$ cat src/rtl/fix_acc.sv
// Sign-magnitude frame accumulator fed by fix_add: sums LEN samples into a wider
// saturating register and offers each frame total on a valid/ready output.
module fix_acc #(
  parameter int N   = 32,
  parameter int LEN = 4,
  parameter int EXT = 4
) (
  input  logic              clk,
  input  logic              rst,
  input  logic              clear,
  input  logic [N+1:0]      in_sum,
  input  logic              in_valid,
  output logic              in_ready,
  output logic [N+1+EXT:0]  out_acc,
  output logic              out_sat,
  output logic              out_valid,
  input  logic              out_ready
);
  localparam int AW = N + 1 + EXT;
  localparam int CW = (LEN > 1) ? $clog2(LEN) : 1;

  typedef enum logic {ACCUM, HOLD} state_t;

  state_t          state, state_nxt;
  logic            acc_sign;
  logic [AW-1:0]   acc_mag;
  logic [CW-1:0]   cnt;
  logic            sat;
  logic            accept, last;
  logic            in_sign;
  logic [AW-1:0]   in_mag;
  logic [AW+1:0]   sum_res;

  // Clamp an AW+1 bit magnitude to AW bits; returns {overflow, magnitude}.
  function automatic logic [AW:0] sat_clamp(input logic [AW:0] wide);
    if (wide[AW]) sat_clamp = {1'b1, {AW{1'b1}}};
    else          sat_clamp = {1'b0, wide[AW-1:0]};
  endfunction

  // Sign-magnitude add; returns {overflow, sign, magnitude}, never negative zero.
  function automatic logic [AW+1:0] sm_add(input logic a_s, input logic [AW-1:0] a_m,
                                           input logic b_s, input logic [AW-1:0] b_m);
    logic [AW:0]   clamped;
    logic          s;
    logic [AW-1:0] m;
    logic          ovf;
    ovf = 1'b0;
    if (a_s == b_s) begin
      clamped = sat_clamp({1'b0, a_m} + {1'b0, b_m});
      ovf     = clamped[AW];
      m       = clamped[AW-1:0];
      s       = a_s;
    end else if (a_m > b_m) begin
      m = a_m - b_m;
      s = a_s;
    end else begin
      m = b_m - a_m;
      s = b_s;
    end
    if (m == '0) s = 1'b0;
    sm_add = {ovf, s, m};
  endfunction

  assign in_mag   = {{EXT{1'b0}}, in_sum[N:0]};
  assign in_sign  = in_sum[N+1] && (in_sum[N:0] != '0);
  assign sum_res  = sm_add(acc_sign, acc_mag, in_sign, in_mag);
  assign in_ready = (state == ACCUM) && !rst;
  assign out_valid = (state == HOLD);
  assign accept   = in_valid && in_ready;
  assign last     = (cnt == CW'(LEN - 1));

  always_comb begin
    state_nxt = state;
    if (clear)                             state_nxt = ACCUM;
    else if (state == ACCUM && accept && last) state_nxt = HOLD;
    else if (state == HOLD && out_ready)   state_nxt = ACCUM;
  end

  always_ff @(posedge clk) begin
    if (rst) state <= ACCUM;
    else     state <= state_nxt;
  end

  // Accumulator, frame counter and result registers
  always_ff @(posedge clk) begin
    if (rst) begin
      acc_sign <= 1'b0;
      acc_mag  <= '0;
      cnt      <= '0;
      sat      <= 1'b0;
      out_acc  <= '0;
      out_sat  <= 1'b0;
    end else if (clear) begin
      acc_sign <= 1'b0;
      acc_mag  <= '0;
      cnt      <= '0;
      sat      <= 1'b0;
    end else if (accept) begin
      if (last) begin
        out_acc  <= sum_res[AW:0];
        out_sat  <= sat | sum_res[AW+1];
        acc_sign <= 1'b0;
        acc_mag  <= '0;
        cnt      <= '0;
        sat      <= 1'b0;
      end else begin
        acc_sign <= sum_res[AW];
        acc_mag  <= sum_res[AW-1:0];
        cnt      <= cnt + CW'(1);
        sat      <= sat | sum_res[AW+1];
      end
    end
  end
endmodule

$ cat config.mk
export PLATFORM = ihp-sg13g2
export DESIGN_NAME = fix_acc
export DESIGN_NICKNAME = d
export VERILOG_FILES = /design/src/rtl/fix_acc.sv
export SDC_FILE = /design/constraint.sdc
export NUM_CORES = 1
export LEC_CHECK = 0
export BUFFER_PORTS_ARGS = -buffer_cell sg13g2_buf_4
export CAP_MARGIN = 20
export CORE_UTILIZATION = 25
export CTS_CLUSTER_SIZE = 6
export DETAILED_ROUTE_END_ITERATION = 6
export PLACE_DENSITY = 0.48
export RECOVER_POWER = 25
export REMOVE_ABC_BUFFERS = 1
export SLEW_MARGIN = 20
export SYNTH_ARGS = -nofsm -noshare
export SYNTH_HDL_FRONTEND = slang
export SYNTH_SLANG_ARGS = --single-unit
$ cat constraint.sdc
create_clock -name clk -period 6.05 [get_ports clk]
set_input_delay 0.9075 -clock clk [delete_from_list [all_inputs] [get_ports clk]]
set_output_delay 0.9075 -clock clk [all_outputs]
set_load 0.005 [all_outputs]
==> results of run 1 <==
cell families after synthesis:
| logic type | count (synthesis) | synth area share (%) |
|---|---|---|
| AOI/OAI and AO/OA | 418 | 24.3 |
| xor gates and xnor gates | 82 | 6.63 |
| buffers and inverters | 203 | 10.5 |
| DFF | 81 | 22.1 |
| muxes | 15 | 1.52 |
| other | 1 | 0.0404 |
| and+or+nand+nor | 703 | 34.9 |
stage by stage:
step	utilization, %	total power [mW]
after floorplan	-	0.954
after global placement	26.7	1.10
after detailed placement	26.7	1.10
after CTS	27.9	1.72
after global routing	27.9	1.79
final	27.9	1.71
worst min-delay path, stage by stage (launching register included):
cell,delay (ns)
dfrbpq_1,0.18
a21oi_1,0.05
nor3_1,0.03
how the worst max path moves through the flow:
stage          cells after the start          end  slack (ns)      start
2_1_floorplan                     14     acc_sign        2.23  in_sum[5]
6_report                          18  out_acc[37]        2.00  in_sum[6]
3_3_place_gp                      18  out_acc[37]        1.79  in_sum[6]
5_1_grt                           18     acc_sign        1.79  in_sum[6]
3_5_place_dp                      18  out_acc[37]        1.73  in_sum[6]
4_1_cts                           18  out_acc[37]        2.08  in_sum[6]
metal layers:
metal	share of wire, %	routed length (µm)	GRT usage [%]
Metal2	46	26300	18.2
Metal3	48	27200	13.7
Metal4	5.3	2990	0.327
Metal5	0.019	11	0
state kept, by name (all words and copies together) (netlist names):
| signal | flops |
|---|---|
| out_acc | 38 |
| acc_mag | 37 |
| cnt | 2 |
| acc_sign | 1 |
| out_sat | 1 |
| out_valid | 1 |
| sat | 1 |
synthesized netlist by cell type:
cell	n	share of area (%)
a21o_1	48	3.4
a21oi_1	127	6.4
a21oi_2	1	0.081
a221oi_1	51	4.1
a22oi_1	67	4.0
and2_1	33	1.7
and3_1	13	0.92
and4_1	9	0.73
buf_1	68	2.7
buf_16	1	0.25
buf_2	42	2.1
buf_4	17	1.4
buf_8	17	2.2
dfrbpq_1	81	22
inv_1	58	1.8
mux2_1	15	1.5
nand2_1	136	5.5
nand2_2	2	0.12
nand2b_1	63	3.2
nand2b_2	1	0.081
nand3_1	48	2.4
nand3b_1	8	0.57
nand4_1	25	1.5
nor2_1	169	6.8
nor2_2	2	0.12
nor2b_1	48	2.4
nor2b_2	2	0.14
nor3_1	58	2.9
nor3_2	3	0.27
nor4_1	33	2.0
nor4_2	7	0.85
o21ai_1	124	6.3
or2_1	24	1.2
or3_1	10	0.71
or4_1	9	0.73
tiehi	1	0.040
xnor2_1	46	3.7
xor2_1	36	2.9
final cells by class:
class | instances | area share [%]
sequential | 81 | 20.1
clock buffer | 17 | 3.80
timing repair buffer | 187 | 9.71
tie | 81 | 2.98
inverter | 58 | 1.60
clock inverter | 15 | 0.414
multi-input combinational | 1218 | 61.4
report_power, final:
part	switching, mW	internal [mW]
registers	0.00614	0.734
logic	0.238	0.118
clock network	0.205	0.405
==> results.py, run 1 <==
metrics = {
    "timing": {
        "fmax_ghz": 0.247,
        "rsz0062_at_grt": "false",
        "drv_fanout": 1,
        "setup_ws_ns": 2.00,
        "min_period_ns": 4.05,
        "min_period_over_period_pct": 66.9,
        "hold_viol_final": 0,
        "slew_headroom_pct": 78.6,
        "finClkSkew_ns": 0.0249,
        "slew_violations": 0,
        "final.setup.tns_ns": 0,
        "worst_slew_pin_slew_ns": 0.537,
        "holdWs_ns": 0.294,
        "setup_viol": 0,
    },
    "worst_setup_path": {
        "start_kind": "primary input",
        "critical-path-max-stage-delay_ns": 0.36,
        "path_cells": "buf_4 -> buf_1 -> xor2_1 -> nor2_1 -> a221oi_1 -> a21o_1 -> a21o_1 -> nand4_1 -> buf_1 -> buf_1 -> and3_1 -> nor4_1 -> nand4_1 -> xnor2_1 -> o21ai_1 -> nand4_1 -> nor4_2 -> o21ai_1",
        "ff2ff_path_depth": 16,
        "end_kind": "flop",
        "criticalPathCategory": "in2reg",
        "reg2reg_slack_ns": 2.43,
        "critPathBufInv": 4,
        "required_ns": 6.24,
        "arrival_ns": 4.24,
        "critical_path_peak_fanout": 8,
        "r2r-start": "acc_mag[5]",
        "r2r_end": "out_acc[37]",
        "cp_top_family": "simple AND/OR/NAND/NOR gates",
        "cpMaxStageDelayCell": "a221oi_1",
    },
    "min_path": {
        "min_from": "sat",
        "hold_depth": 2,
        "min_to": "sat",
        "hold_path.class": "reg2reg",
    },
    "final_layout": {
        "fin_cells": 1657,
        "multi_input_area_um2": 12100,
        "fin_area_um2": 19700,
        "regArea_um2": 3970,
        "antennaDiodeCount": 0,
        "drive_above_1_share_pct": 5.19,
        "final_common_cell": "nor2_1",
        "fillCellCount": 5019,
        "syn_to_final_growth_pct": 9.80,
        "final_cell_mix": "nor2_1 (169), nand2_1 (136), a21oi_1 (127)",
        "nets": 1683,
    },
    "synthesis": {
        "syn_area_per_cell_um2": 12.0,
        "ys_ff_latch": 81,
        "synth_area_um2": 18000,
        "ys_seq_area_share_pct": 22.1,
        "synth_cell_type_count": 38,
        "synthCells": 1503,
        "ys_warn_count": 1,
    },
    "placed_design": {
        "port-buffer-count": 79,
        "dp.cells": 1625,
        "place_congestion": 0.517,
        "place_hpwl_um": 46900,
        "placed_area_um2": 18900,
        "dp_slack_ns": 1.73,
    },
    "route": {
        "ant_nets": 0,
        "drcViolationCount": 0,
        "num_vias": 11300,
        "drt_wl_total_um": 56500,
        "drt-initial-drc-count": 783,
        "viasPerCell": 6.83,
        "wl_per_cell_um": 34.1,
        "drt-pass1-iter-count": 4,
    },
    "global_route": {
        "overflow": 0,
        "grt_pass1_vias": 11200,
        "grt_first_pass_wirelength_um": 83400,
        "grt_max_degree": 17,
        "antenna_found_initial": 0,
        "track_usage_pct": 7.97,
    },
    "cts": {
        "clk_latency_ns": 0.33,
        "cts.path.max_buffers": 2,
        "cts_buffers": 17,
        "htree_levels": 4,
        "clock-sinks": 81,
        "ctsResizeCount": 0,
        "root_buffer": "buf_8",
        "clk_pin_slew_ns": 0.03,
        "cts_setup_buffers": 0,
        "cts_tree": "done",
        "ctsHoldBuffers": 0,
    },
    "floorplanning": {
        "coreArea_um2": 70700,
        "num_io_pins": 80,
        "die_area_um2": 91800,
        "start_util_pct": 25.4,
        "tap_cells": 0,
        "die_h_um": 303,
        "rows": 70,
        "die_w_um": 303,
    },
    "status": {
        "violations": "max-fanout violations",
        "status": "complete, but fails checks",
    },
    "job": {
        "cap_violations": 0,
    },
    "pwr": {
        "irDropWorstVdd_mv": 1.46,
        "power_density_nw_per_um2": 86.6,
        "leakage_nw": 3230,
    },
}
No activity file was read; power rests on OpenSTA's default activity.
==> run 2, diff against run 1 <==
--- a/config.mk
+++ b/config.mk
@@ -5,6 +5,7 @@
 export SDC_FILE = /design/constraint.sdc
 export NUM_CORES = 1
 export LEC_CHECK = 0
+export ABC_AREA = 1
 export BUFFER_PORTS_ARGS = -buffer_cell sg13g2_buf_4
 export CAP_MARGIN = 20
 export CORE_UTILIZATION = 25
==> constraint.sdc (replaced) <==
create_clock -name clk -period 4 [get_ports clk]
set_input_delay 0.6 -clock clk [delete_from_list [all_inputs] [get_ports clk]]
set_output_delay 0.6 -clock clk [all_outputs]
set_load 0.005 [all_outputs]
==> results.py, run 2 <==
metrics = {
    "status": {
        "status": "complete, but fails checks",
        "violations": "max-fanout violations",
    },
    "synthesis": {
        "synth_flop_cell": "dfrbpq_1",
        "netlist.area_leader.share_pct": 26.0,
        "ys_warn_count": 1,
        "synth_area_leader_cell": "dfrbpq_1",
        "ys_ff_latch": 81,
        "synth_cell_type_count": 34,
        "synth_area_um2": 15300,
        "synth.most_common_cell": "nand2_1",
        "synthCells": 1454,
        "syn_area_per_cell_um2": 10.5,
        "ys_seq_area_share_pct": 26.0,
        "synth.area.top_cells": "dfrbpq_1 (26%), nand2_1 (14%), a21oi_1 (10%), o21ai_1 (9.0%), nor2_1 (8.5%)",
        "synth_common_cells": "nand2_1 (300), inv_1 (236), nor2_1 (180)",
    },
    "worst_setup_path": {
        "critical-path-max-stage-delay_ns": 0.23,
        "criticalPathCategory": "in2reg",
        "critical_path_peak_fanout": 7,
        "start_kind": "primary input",
        "r2r-start": "acc_mag[2]",
        "cp_common_cell": "nand2_2",
        "arrival_ns": 3.76,
        "cpMaxStageDelayCell": "buf_1",
        "required_ns": 4.18,
        "end_kind": "flop",
        "critPathLaunch": "in_sum[2]",
    },
    "final_layout": {
        "nets": 1698,
        "fin_area_um2": 17800,
        "syn_to_final_growth_pct": 16.4,
        "final_common_cell": "nand2_1",
        "final_cell_mix": "nand2_1 (300), inv_1 (251), nor2_1 (180)",
        "drive_above_1_share_pct": 8.61,
        "fillCellCount": 4307,
        "top_register": "out_acc",
        "fin_cells": 1672,
        "antennaDiodeCount": 0,
        "reg_top3": "out_acc: 38 flops, acc_mag: 37 flops, cnt: 2 flops",
        "largest_reg_flops": 38,
    },
    "cts": {
        "cts_buffers": 17,
        "clk_pin_slew_ns": 0.03,
        "htree_levels": 4,
        "root_buffer": "buf_8",
        "clock-sinks": 81,
        "cts_tree": "done",
        "clk_latency_ns": 0.31,
        "cts.path.max_buffers": 2,
        "ctsHoldBuffers": 0,
    },
    "floorplanning": {
        "die_h_um": 282,
        "num_io_pins": 80,
        "tap_cells": 0,
        "start_util_pct": 25.2,
        "coreArea_um2": 60600,
        "die_area_um2": 79700,
        "die_w_um": 282,
        "rows": 65,
    },
    "route": {
        "wl_metal3_um": 20800,
        "top_layer": "Metal4",
        "wl_per_cell_um": 26.6,
        "viasPerCell": 5.75,
        "drt_wl_total_um": 44500,
        "ant_nets": 0,
        "drt-pass1-iter-count": 5,
        "route.metal4.wl_um": 1640,
        "drcViolationCount": 0,
        "drt-initial-drc-count": 563,
        "metal2_length_um": 22100,
        "num_vias": 9607,
    },
    "global_route": {
        "grt_max_degree": 17,
        "antenna_found_initial": 0,
        "grt_first_pass_wirelength_um": 66600,
        "grt_pass1_vias": 9617,
        "track_usage_pct": 7.34,
        "overflow": 0,
    },
    "job": {
        "cap_violations": 0,
    },
    "min_path": {
        "hold_path.class": "reg2reg",
        "min_from": "cnt[1]",
    },
    "placed_design": {
        "place_hpwl_um": 38300,
        "placed_area_um2": 17000,
        "port-buffer-count": 79,
        "dp.cells": 1639,
        "place_congestion": 0.490,
        "dp_slack_ns": -0.00633,
    },
    "timing": {
        "setup_viol": 0,
        "setup_ws_ns": 0.418,
        "drv_fanout": 1,
        "finClkSkew_ns": 0.00589,
        "min_period_ns": 3.58,
        "worst_slew_pin_slew_ns": 0.728,
        "min_period_over_period_pct": 89.5,
        "hold_viol_final": 0,
        "fmax_ghz": 0.279,
        "rsz0062_at_grt": "false",
        "slew_headroom_pct": 71.0,
        "final.setup.tns_ns": 0,
        "slew_violations": 0,
    },
    "pwr": {
        "internal-power_mw": 1.85,
        "leakage_nw": 2710,
        "combPwrFrac_pct": 16.8,
        "power_frac_clock_pct": 37.5,
        "switching_power_uw": 594,
        "p_seq_share_pct": 45.7,
        "irDropWorstVdd_mv": 2.35,
        "power_density_nw_per_um2": 137,
        "netSwitchingFraction_pct": 24.3,
    },
}
==> run 2: path summary, 6_finish.rpt <==
path                   end  slack [ns]  cells after the start
setup / recovery  acc_sign        0.42                     42
hold / removal      cnt[1]        0.29                      2
setup reg to reg  acc_sign        0.58                     41
hold reg to reg     cnt[1]        0.29                      2
==> run 2: kinds of logic (layout without fill, tap and decap cells) <==
| group | count (synthesis) | count (layout) | share of synthesized area (%) |
|---|---|---|---|
| flops | 81 | 81 | 26.0 |
| xor+xnor | 28 | 28 | 2.66 |
| buf+inv | 288 | 426 | 12.6 |
| other cells | 1 | 81 | 0.0475 |
| compound gates | 359 | 359 | 22.0 |
| simple gates | 697 | 697 | 36.8 |
==> run 2: layout make-up <==
cell class              count  area (µm²)  share of cell area, %
tie cells                  81         588                   3.30
clock inverters            15        81.6                  0.459
inverters                 242        1330                   7.48
repair buffers            152        1670                   9.40
multi-input cells        1084        9400                   52.8
clock buffers              17         749                   4.21
flip-flops and latches     81        3970                   22.3
==> run 2: power by group through the flow <==
stage | clock network (mW) | logic, mW | registers (mW)
3_3_place_gp | 0 | 0.410 | 1.13
6_report | 0.915 | 0.411 | 1.12
5_1_grt | 0.978 | 0.464 | 1.12
4_1_cts | 0.944 | 0.411 | 1.12
2_1_floorplan | 0 | 0.259 | 1.12
3_5_place_dp | 0 | 0.409 | 1.13
==> run 2: through the flow <==
stage	hold WS [ns]	util (%)	power [mW]
6_report	0.293	29.4	2.44
3_5_place_dp	0.285	28.0	1.54
3_3_place_gp	0.280	28.0	1.54
4_1_cts	0.295	29.3	2.47
2_1_floorplan	0.266	-	1.38
5_1_grt	0.299	29.4	2.56
==> run 2: repair_timing <==
item / 4_1_cts / 5_1_grt
setup buffers: 0 / 1
resized for setup: 0 / 1
endpoints found under the setup margin: 0 / 2
endpoints found under the hold margin: 0 / 0
==> run 2: critical path, delay by kind of cell <==
kind | cells | cell delay (ns)
AO/OA/AOI/OAI | 1 | 0.06
XOR/XNOR | 1 | 0.11
buffers and inverters | 3 | 0.44
AND/OR/NAND/NOR | 37 | 2.54
==> run 2: per-layer routing <==
layer   vias up  global-route usage (%)
Metal1     5031                       -
Metal2     4359                    17.5
Metal3      217                    12.3
Metal4        0                  0.0864
Metal5        -                       0
==> run 3, diff against run 2 <==
--- a/config.mk
+++ b/config.mk
@@ -8,10 +8,10 @@
 export ABC_AREA = 1
 export BUFFER_PORTS_ARGS = -buffer_cell sg13g2_buf_4
 export CAP_MARGIN = 20
-export CORE_UTILIZATION = 25
+export CORE_UTILIZATION = 60
 export CTS_CLUSTER_SIZE = 6
 export DETAILED_ROUTE_END_ITERATION = 6
-export PLACE_DENSITY = 0.48
+export PLACE_DENSITY = 0.89
 export RECOVER_POWER = 25
 export REMOVE_ABC_BUFFERS = 1
 export SLEW_MARGIN = 20
==> constraint.sdc (replaced) <==
create_clock -name clk -period 4.4 [get_ports clk]
set_input_delay 0.66 -clock clk [delete_from_list [all_inputs] [get_ports clk]]
set_output_delay 0.66 -clock clk [all_outputs]
set_load 0.005 [all_outputs]
==> results.py, run 3 (synthesis gave the netlist of run 2 again) <==
metrics = {
    "final_layout": {
        "nets": 1682,
        "final_cell_mix": "nand2_1 (300), inv_1 (251), nor2_1 (180)",
        "syn_to_final_growth_pct": 15.5,
        "fin_cells": 1656,
        "final_common_cell": "nand2_1",
        "reg_top3": "out_acc: 38 flops, acc_mag: 37 flops, cnt: 2 flops",
        "fin_area_um2": 17700,
        "drive_above_1_share_pct": 8.57,
        "antennaDiodeCount": 0,
        "fillCellCount": 1306,
        "top_register": "out_acc",
        "largest_reg_flops": 38,
        "final_util_pct": 71.5,
    },
    "worst_setup_path": {
        "end_kind": "flop",
        "cp_top_family": "simple AND/OR/NAND/NOR gates",
        "arrival_ns": 3.78,
        "critical_path_peak_fanout": 8,
        "start_kind": "primary input",
        "critical-path-max-stage-delay_ns": 0.22,
        "criticalPathCategory": "in2reg",
        "cpMaxStageDelayCell": "xor2_1",
        "critPathBufInv": 5,
        "cp_common_cell": "nand2_2",
        "required_ns": 4.56,
        "reg2reg_slack_ns": 0.96,
    },
    "timing": {
        "min_period_over_period_pct": 82.3,
        "finClkSkew_ns": 0.0179,
        "rsz0062_at_grt": "false",
        "holdWs_ns": 0.292,
        "slew_violations": 0,
        "fmax_ghz": 0.276,
        "drv_fanout": 1,
        "min_period_ns": 3.62,
        "final.setup.tns_ns": 0,
        "worst_slew_pin_slew_ns": 0.867,
        "setup_ws_ns": 0.780,
        "hold_viol_final": 0,
        "slew_headroom_pct": 65.4,
        "setup_viol": 0,
    },
    "cts": {
        "cts_buffers": 17,
        "root_buffer": "buf_8",
        "cts_setup_buffers": 0,
        "ctsResizeCount": 0,
        "clk_latency_ns": 0.31,
        "cts_tree": "done",
        "clock-sinks": 81,
        "ctsHoldBuffers": 0,
        "clk_pin_slew_ns": 0.03,
        "htree_levels": 4,
        "cts.path.max_buffers": 2,
    },
    "global_route": {
        "antenna_found_initial": 0,
        "track_usage_pct": 13.4,
        "grt_max_degree": 17,
        "overflow": 0,
        "grt_first_pass_wirelength_um": 60000,
        "grt_pass1_vias": 9508,
    },
    "route": {
        "drcViolationCount": 0,
        "viasPerCell": 6.16,
        "wl_per_cell_um": 23.2,
        "drt-initial-drc-count": 881,
        "drt-pass1-iter-count": 5,
        "num_vias": 10200,
        "drt_wl_total_um": 38500,
        "ant_nets": 0,
    },
    "floorplanning": {
        "tap_cells": 0,
        "die_w_um": 195,
        "coreArea_um2": 24700,
        "num_io_pins": 80,
        "die_h_um": 195,
        "rows": 41,
        "start_util_pct": 61.9,
        "die_area_um2": 37900,
    },
    "pwr": {
        "irDropWorstVdd_mv": 3.93,
        "power_mw": 2.20,
        "leakage_nw": 522,
        "power_density_nw_per_um2": 125,
    },
    "placed_design": {
        "place_hpwl_um": 31600,
        "dp.cells": 1624,
        "dp_slack_ns": 0.571,
        "placed_area_um2": 16800,
        "port-buffer-count": 79,
        "place_congestion": 0.535,
    },
    "status": {
        "violations": "max-fanout violations",
        "status": "complete, but fails checks",
    },
    "job": {
        "cap_violations": 0,
    },
    "min_path": {
        "hold_path.class": "reg2reg",
    },
}
run 3: cell types whose count changed in the layout (fill, tap and decap cells not counted), sizes merged:
cell / change
buf: -16
run 3: layout make-up:
| class | count | area [µm²] | share of cell area, % |
|---|---|---|---|
| multi-input combinational | 1084 | 9390 | 53.2 |
| sequential | 81 | 3970 | 22.5 |
| clock buffer | 17 | 749 | 4.24 |
| clock inverter | 15 | 81.6 | 0.462 |
| inverter | 242 | 1330 | 7.54 |
| tie | 81 | 588 | 3.33 |
| timing repair buffer | 136 | 1550 | 8.80 |
run 3: worst register-to-register path: cells and delay by family (launching register included):
family / cells / stage delay (ns)
AOI/OAI and AO/OA: 2 / 0.11
xor gates and xnor gates: 2 / 0.36
buffers and inverters: 4 / 0.57
DFF: 1 / 0.23
and+or+nand+nor: 31 / 2.05
run 3: per-layer routing:
metal / global-route usage, % / routed length (µm) / up-vias
Metal5: 0 / 173 / -
Metal4: 1.02 / 3890 / 17
Metal3: 20.8 / 16700 / 588
Metal2: 33.0 / 17700 / 4584
Metal1: - / - / 5004
run 3: path summary, 6_finish.rpt:
check | start | to | cells after the start
setup / recovery | in_sum[2] | out_acc[37] | 40
hold / removal | cnt[1] | cnt[1] | 2
setup reg to reg | acc_mag[2] | out_acc[37] | 39
hold reg to reg | cnt[1] | cnt[1] | 2
run 3: where the power goes:
group	switching, mW	internal [mW]
logic	0.253	0.112
clock network	0.265	0.555
registers	0.00577	1.01
